`config.mk`:
```
export PLATFORM = ihp-sg13g2
export DESIGN_NAME = piso_shift_register
export DESIGN_NICKNAME = d
export VERILOG_FILES = /design/src/rtl/piso_shift_register.sv
export SDC_FILE = /design/constraint.sdc
export NUM_CORES = 1
export LEC_CHECK = 0
export ABC_AREA = 1
export BUFFER_PORTS_ARGS = -buffer_cell sg13g2_buf_2
export CORE_AREA = 25 25 88 91
export DETAILED_ROUTE_END_ITERATION = 6
export DIE_AREA = 0 0 113 116
export PLACE_DENSITY = 0.34
export SYNTH_ARGS = -nofsm -noshare
export SYNTH_HDL_FRONTEND = slang
export SYNTH_SLANG_ARGS = --single-unit
```
`constraint.sdc`:
```
create_clock -name CLK -period 1.9 [get_ports CLK]
set_input_delay 0.095 -clock CLK [delete_from_list [all_inputs] [get_ports CLK]]
set_output_delay 0.095 -clock CLK [all_outputs]
set_load 0.01 [all_outputs]
```
`src/rtl/piso_shift_register.sv`:
```
// Parallel-in serial-out shift register with load/ready handshake,
// shift-enable stall and back-to-back reload on the final bit.
module piso_shift_register #(
    parameter int WIDTH     = 4,
    parameter int MSB_FIRST = 1
) (
    input  logic             CLK,
    input  logic             SRCLR_N,
    input  logic [WIDTH-1:0] PI,
    input  logic             LOAD,
    input  logic             SHEN,
    output logic             READY,
    output logic             SO,
    output logic             SO_VALID,
    output logic             LAST
);

    localparam int CW = (WIDTH > 1) ? $clog2(WIDTH) : 1;
    localparam logic [CW-1:0] CNT_LAST = CW'(WIDTH - 1);

    typedef enum logic {
        IDLE  = 1'b0,
        SHIFT = 1'b1
    } state_t;

    state_t            state, state_nxt;
    logic [WIDTH-1:0]  sreg, sreg_nxt;
    logic [CW-1:0]     cnt, cnt_nxt;
    logic              accept;

    // Outputs are decoded from registered state only, so PI/LOAD never reach SO.
    always_comb begin
        SO_VALID = (state == SHIFT);
        LAST     = (state == SHIFT) && (cnt == CNT_LAST);
        READY    = (state == IDLE) || (LAST && SHEN);
        SO       = 1'b0;
        if (state == SHIFT) begin
            SO = (MSB_FIRST != 0) ? sreg[WIDTH-1] : sreg[0];
        end
        accept   = LOAD && READY;
    end

    // Next-state, shift-register and counter update.
    always_comb begin
        state_nxt = state;
        sreg_nxt  = sreg;
        cnt_nxt   = cnt;
        if (accept) begin
            state_nxt = SHIFT;
            sreg_nxt  = PI;
            cnt_nxt   = '0;
        end else if ((state == SHIFT) && SHEN) begin
            if (LAST) begin
                state_nxt = IDLE;
                cnt_nxt   = '0;
            end else begin
                cnt_nxt   = cnt + CW'(1);
            end
            if (MSB_FIRST != 0) begin
                sreg_nxt = {sreg[WIDTH-2:0], 1'b0};
            end else begin
                sreg_nxt = {1'b0, sreg[WIDTH-1:1]};
            end
        end
    end

    // State register with synchronous active-low clear taking priority.
    always_ff @(posedge CLK) begin
        if (!SRCLR_N) begin
            state <= IDLE;
            sreg  <= '0;
            cnt   <= '0;
        end else begin
            state <= state_nxt;
            sreg  <= sreg_nxt;
            cnt   <= cnt_nxt;
        end
    end

endmodule

```
---- After elaboration in Yosys (flattened, before gate mapping) ----
Index checks and enable logic that the tools add are counted.
word-level totals
  bits of input ports ..................... 8
  output and inout port bits .............. 4
  register bits ........................... 7
operators by class
  bitwise operators ....................... 2
  reduce and logical (&&, ||, !) cells .... 9
  add/subtract/negate cells ............... 1
  eq/ne operators ......................... 1
  mux-type cells .......................... 7
operator list
  operator               count
  $mux W4                2
  $logic_and A1 B1 Y1    4
  $mux W1                4
  $reduce_bool A2 Y1     2
  $add A2 B1 Y2 const B  1
  $eq A2 B2 Y1 const B   1
  $mux W2                1
  $not A1 Y1             2
  $reduce_and A2 Y1      1
  $reduce_or A2 Y1       1
  $logic_or A1 B1 Y1     1

---- Depth between registers and ports, before layout ----
Gate-level depths: netlist of run 1.
  depth in word-level cells ............... 7
  mapped depth ............................ 7
  depth with buffers taken out ............ 7

---- Worst setup path before layout of run 1 ----
OpenSTA, ideal clock, no wires.
  path type ............................... reg2reg
  from .................................... register cnt[0]
  to ...................................... register sreg[1]
  buffers on the path ..................... 0
  cell stages (with the launch flop) ...... 7
  setup time .............................. 0.118 ns
  data arrival time ....................... 0.615 ns
  required time ........................... 1.782 ns
  slack ................................... 1.167 ns
  clock period less this slack ............ 0.733 ns
  path through ............................ dfrbpq_1 -> nand3_1 -> nand2_2 -> nand2_2 -> nand2_1 -> nor2b_1 -> nor2b_1
on the way
  longest elaborated chain between the ends .. 6
ends and longest elaborated chain
  element                                        line  text
  start: declaration                             28    logic [CW-1:0] cnt, cnt_nxt;
  start signal: assignment                       76    cnt <= cnt_nxt;
  $eq A2 B2 Y1 *                                 34    LAST = (state == SHIFT) && (cnt == CNT_LAST);
  $logic_and A1 B1 Y1 *                          34
  $logic_and A1 B1 Y1 *                          35    READY = (state == IDLE) || (LAST && SHEN);
  $logic_or A1 B1 Y1 *                           35
  net READY                                      12    output logic READY,
  $logic_and A1 B1 Y1 *                          40    accept = LOAD && READY;
  $mux W4 or $reduce_bool A2 Y1 (tied branches)  --
  end signal: assignment                         75    sreg <= sreg_nxt;
  end: declaration                               27    logic [WIDTH-1:0] sreg, sreg_nxt;
Mark *: on every way through the listed nets, which the timed path passes. The rest lies on a longest branch.
A chain may end at the register's enable or synchronous reset.

---- Worst setup path after layout of run 1 ----
  from .................................... register cnt[1]
  to ...................................... register sreg[1]
on the way
  longest elaborated chain between the ends .. 6
ends and longest elaborated chain
  element                                        line
  $eq A2 B2 Y1 *                                 34
  $logic_and A1 B1 Y1 *                          34
  $logic_and A1 B1 Y1 *                          35
  $logic_or A1 B1 Y1 *                           35
  $logic_and A1 B1 Y1 *                          40
  $mux W4 or $reduce_bool A2 Y1 (tied branches)  --
Mark *: on every way between the ends. The rest lies on a longest branch, timed or not.

==> results of run 1 <==
[flip-flops by register name, indices dropped and copies added (netlist names)]
| name | cells |
|---|---|
| cnt | 2 |
| sreg | 4 |
| SO_VALID | 1 |
[layout make-up]
cell class                      instances  area, um2
Clock buffer                            3       27.2
Tie cell                                7       50.8
Clock inverter                          1       5.44
Fill cell                             306       3120
Inverter                                9       50.8
Multi-Input combinational cell         35        310
Sequential cell                         7        343
Timing Repair Buffer                   11       99.8
[cells in the final DEF (no fill, tap or decap), types with 3 or more instances in the layout]
cell type | Yosys | routed
buf_2 | 0 | 14
nand2_1 | 10 | 10
inv_1 | 8 | 9
dfrbpq_1 | 7 | 7
tiehi | 1 | 7
nor2b_1 | 7 | 7
a21oi_1 | 5 | 5
nand3_1 | 4 | 4
nor2_1 | 3 | 3
[logic make-up after synthesis]
group,count (synthesis)
flip-flops,7
AND/OR/NAND/NOR,29
AO/OA/AOI/OAI,6
other,1
buffers and inverters,9
[power groups by stage]
| stage | Combinational, mW | Clock [mW] | Sequential, mW |
|---|---|---|---|
| after detailed placement | 0.0398 | 0 | 0.218 |
| after CTS | 0.0400 | 0.0768 | 0.214 |
| after global routing | 0.0453 | 0.0851 | 0.215 |
| after global placement | 0.0404 | 0 | 0.218 |
| after floorplan | 0.0249 | 0 | 0.217 |
| final | 0.0390 | 0.0717 | 0.215 |
[path summary, 6_finish.rpt]
path	start	endpoint	slack [ns]	cells after the start
max	cnt[1]	sreg[1]	1.07	6
min	PI[0]	sreg[0]	0.11	3
max reg2reg	cnt[1]	sreg[1]	1.07	6
min reg2reg	sreg[0]	sreg[0]	0.32	2
[routing by layer]
metal	share of wire (%)	wire, um	vias up
Metal5	0	0	-
Metal4	0.20	3	0
Metal3	59	900	2
Metal2	41	629	157
Metal1	-	-	202
[worst max-delay path: cells and delay by family (launching register included)]
| family | cells | cell delay, ns |
|---|---|---|
| AND/OR/NAND/NOR | 6 | 0.51 |
| flip-flops | 1 | 0.21 |
==> impl_metrics.csv, run 1 <==
group,metric,value,unit
placed_design,place_inst,69,
placed_design,dp_hpwl,1230,um
cts,clkSlewWorstSetupHoldPaths,0.06,ns
placed_design,place_area,855,um2
synthesis,synth-seq-area-share,48.2,%
critical_path,crit_type,"reg -> reg",
synthesis,synth_comb_area_leader,"simple AND/OR/NAND/NOR gates",
layout,post_layout_nonfiller_instances,73,
min_path,min_path_type,"in -> reg",
sta,final_max_slew_viol_count,0,
power,switchingPower,0.0643,mW
sta,worstMarginPinSlew,0.151,ns
power,clkPwrFrac,22.0,%
power,finalPower,0.325,mW
sta,hold_viol,0,
cts,htree_levels,1,
cts,cts_root_buf,"buf_2",
critical_path,cp_slowest_cell,"dfrbpq_1",
critical_path,path_cells,"nand3_1, nand2_2, nand2_2, nand2_1, nor2b_1, nor2b_1",
layout,design_area,887,um2
power,p_leak,193,nW
sta,layout_setup_ws,1.07,ns
cts,ctsHoldBuffers,0,
floorplan,fp.dieH,116,um
floorplan,pin_count,12,
global_routing,grt_max_degree,8,
drt,vias,361,
global_routing,busiest_layer,"Metal3",
synthesis,yosys.area_share.simple,35.2,%
placed_design,port_buffers,11,
floorplan,rows,17,
layout,drive_gt1_share,24.7,%
floorplan,tap_cells,0,
drt,vias_per_cell,4.95,
power,combPwrFrac,12.0,%
synthesis,syn_area,711,um2
sta,setup_violations,0,
critical_path,start_kind,"flip-flop",
sta,max-slew-margin-rel,94.0,%
synthesis,yosysTopAreaCellShare,48.2,%
critical_path,cp.required,1.94,ns
sta,fin_crit_sh,43.9,%
critical_path,crit_fanout,6,
floorplan,fp.dieW,113,um
global_routing,metal4_usage,0,%
synthesis,synth_mux_area_share,0,%
synthesis,yosysWarnings,1,
synthesis,ys_top_cells_by_count,"10 x nand2_1, 8 x inv_1, 7 x dfrbpq_1, 7 x nor2b_1, 5 x a21oi_1",
sta,tns,0,ns
power,vdd_drop_max,0.00110,V
power,p_per_area,367,nW/um2
cts,clk_latency,0.16,ns
power,power_frac_seq,66.0,%
drt,drtPass1Iterations,4,
cts,clock_path_buffers,2,
critical_path,cpPeakStageDelay,0.21,ns
drt,drc,0,
global_routing,grt_usage,1.79,%
sta,final.setup_skew,0.00714,ns
status,status,"complete, no violations",
global_routing,grt_pass1_vias,395,
placed_design,place_ws,1.08,ns
global_routing,grt_first_pass_wirelength,2350,um
run,cap_viol_max_count,0,
synthesis,yosys-top-cells-area,"dfrbpq_1 48%, nand2_1 10%, nor2b_1 8.9%, a21oi_1 6.4%, inv_1 6.1%",
drt,totalWireLength,1530,um
power,internal-power,0.261,mW
sta,fmax,1200,MHz
global_routing,globalRoutemetal3Util,3.78,%
synthesis,yosysMostFrequentCell,"nand2_1",
layout,nets,82,
power,swShare,19.8,%
layout,antenna_cells,0,
synthesis,yosys.area.top_type,"dfrbpq_1",
sta,holdWs,0.113,ns
global_routing,grt-ovfl-total,0,
global_routing,antenna_found_initial,0,
floorplan,core_area,4010,um2
floorplan,start_util,17.7,%
drt,first_iter_violations,3,
cts,cts_setup_buffers,0,
critical_path,critPathArrivalTime,0.88,ns
cts,cts_tree,"built",
cts,numCtsBuffers,3,
synthesis,synth_compound_area_share,8.42,%
global_routing,use_metal2,3.31,%
floorplan,dieArea,13100,um2
synthesis,netlist_instances,52,
sta,fin_crit,0.834,ns
cts,cts_sinks,7,
synthesis,synth_xor_area_share,0,%
synthesis,ys_seq_elements,7,
drt,wl_per_cell,21.0,um
synthesis,synth_ff_type,"dfrbpq_1",
layout,final_util,22.1,%
synthesis,avgSynthCellArea,13.7,um2
placed_design,place_congestion,0.500,
critical_path,crit_path_end_kind,"flip-flop",
sta,rsz0062_at_grt,"no",
synthesis,synth_cell_types,13,
drt,ant_nets,0,
layout,area_growth,24.7,%
cts,cts_resized,0,
sta,drv_fanout,0,
(Power assumes the default switching activity.)
==> inputs of run 2 (changes only) <==
- clock period: 1.9 -> 0.8 ns (I/O delays scaled with it)
==> run 2 against run 1 <==
Net effect:
- worst hold slack got worse by 0.056 ns
- register-to-register slack got worse by 1.0 ns
- sequential power rose by 140%
- die area did not move
- clock skew down 0.0020 ns
- critical endpoint is now sreg[3]
- largest power group unchanged
==> impl_metrics.csv, run 2 (same netlist as run 1, synthesis figures left out) <==
group,metric,value,unit
sta,rsz0062_at_grt,"yes",
floorplan,dieArea,13100,um2
drt,drc,0,
global_routing,busiest_layer,"Metal3",
status,status,"complete, no violations",
cts,cts_root_buf,"buf_2",
drt,drtPass1Iterations,4,
drt,vias,385,
sta,max-slew-margin-rel,93.8,%
cts,clock_path_buffers,2,
global_routing,globalRoutemetal3Util,3.61,%
cts,clk_latency,0.15,ns
power,power_frac_seq,64.8,%
sta,holdWs,0.0574,ns
cts,cts_sinks,7,
global_routing,metal4_usage,0,%
run,cap_viol_max_count,0,
sta,worstMarginPinSlew,0.155,ns
floorplan,pin_count,12,
min_path,min_path_type,"in -> reg",
global_routing,grt_first_pass_wirelength,2360,um
drt,totalWireLength,1550,um
cts,ctsHoldBuffers,0,
sta,final.setup_skew,0.00513,ns
critical_path,cp.required,0.83,ns
power,swShare,19.4,%
global_routing,antenna_found_initial,0,
power,switchingPower,0.153,mW
placed_design,place_congestion,0.502,
critical_path,crit_type,"reg -> reg",
critical_path,crit_path_end_kind,"flip-flop",
layout,antenna_cells,0,
drt,first_iter_violations,17,
critical_path,crit_fanout,6,
global_routing,grt_pass1_vias,421,
global_routing,use_metal2,3.27,%
floorplan,rows,17,
cts,clkSlewWorstSetupHoldPaths,0.05,ns
critical_path,critPathArrivalTime,0.81,ns
layout,max_flop_register,"sreg",
global_routing,grt-ovfl-total,0,
layout,largest_register_ffs,4,
drt,ant_nets,0,
layout,final_util,24.5,%
sta,setup_violations,0,
layout,mostFrequentLayoutCells,"14 x buf_2, 11 x buf_1, 10 x nand2_1",
global_routing,grt_usage,1.74,%
critical_path,start_kind,"flip-flop",
floorplan,fp.dieW,113,um
power,p_leak,188,nW
power,clkPwrFrac,20.7,%
floorplan,tap_cells,0,
sta,drv_fanout,0,
layout,mostFrequentLayoutCell,"buf_2",
power,internal-power,0.634,mW
sta,hold_viol,0,
drt,wl_per_cell,18.5,um
power,vdd_drop_max,0.00305,V
drt,vias_per_cell,4.58,
global_routing,grt_max_degree,8,
critical_path,reg2reg_slack,0.02,ns
cts,cts_tree,"built",
floorplan,core_area,4010,um2
layout,area_growth,38.3,%
sta,fmax,1280,MHz
sta,fin_crit,0.781,ns
sta,final_max_slew_viol_count,0,
cts,numCtsBuffers,3,
layout,nets,93,
placed_design,dp_hpwl,1210,um
layout,design_area,983,um2
power,combPwrFrac,14.5,%
floorplan,fp.dieH,116,um
placed_design,place_area,891,um2
layout,drive_gt1_share,27.4,%
power,p_per_area,800,nW/um2
placed_design,port_buffers,11,
floorplan,start_util,17.7,%
cts,htree_levels,1,
sta,fin_crit_sh,97.7,%
## run 2: repair_timing
item                       CTS  global route
gates resized for setup      1             4
pin swaps                    2             2
setup endpoints to repair    5             8
setup buffers                3             3
## run 2: cell type report
cell class,instances,area (um2)
Clock buffer,3,27.2
Sequential cell,7,345
Inverter,9,52.6
Multi-Input combinational cell,35,323
Fill cell,306,3030
Tie cell,7,50.8
Clock inverter,1,5.44
Timing Repair Buffer,22,180
## run 2: through the flow
step	TNS [ns]	instances	setup slack [ns]	power, mW
after detailed placement	0	74	0.00169	0.616
after global placement	-0.00493	74	-0.00493	0.619
after CTS	0	81	0.00221	0.788
after global routing	-0.418	84	-0.0760	0.835
final	0	84	0.0188	0.787
after floorplan	0	58	0.0670	0.575
## run 2: per-layer routing
layer   up-vias  routed length [um]
Metal1      224                   -
Metal2      155                 675
Metal3        6                 853
Metal4        0                  22
Metal5        -                   0
## run 2: power by group through the flow
stage | registers (mW) | logic [mW] | clock network (mW)
floorplan | 0.516 | 0.0592 | 0
global placement | 0.516 | 0.103 | 0
detailed placement | 0.516 | 0.101 | 0
CTS | 0.509 | 0.104 | 0.175
global route | 0.510 | 0.129 | 0.196
finish | 0.510 | 0.114 | 0.163
## run 2: worst max-delay path, stage by stage (launching register included)
cell and delay (ns):
dfrbpq_1 0.19, nand3_1 0.11, nand2_2 0.09, buf_1 0.08
nand3_1 0.07, nand2_1 0.06, nor2b_2 0.03, nor2b_1 0.04
## run 2: worst paths after layout
kind | cells after the start | startpoint | end
max | 7 | cnt[1] | sreg[3]
min | 3 | PI[0] | sreg[0]
max reg2reg | 7 | cnt[1] | sreg[3]
min reg2reg | 2 | sreg[0] | sreg[0]
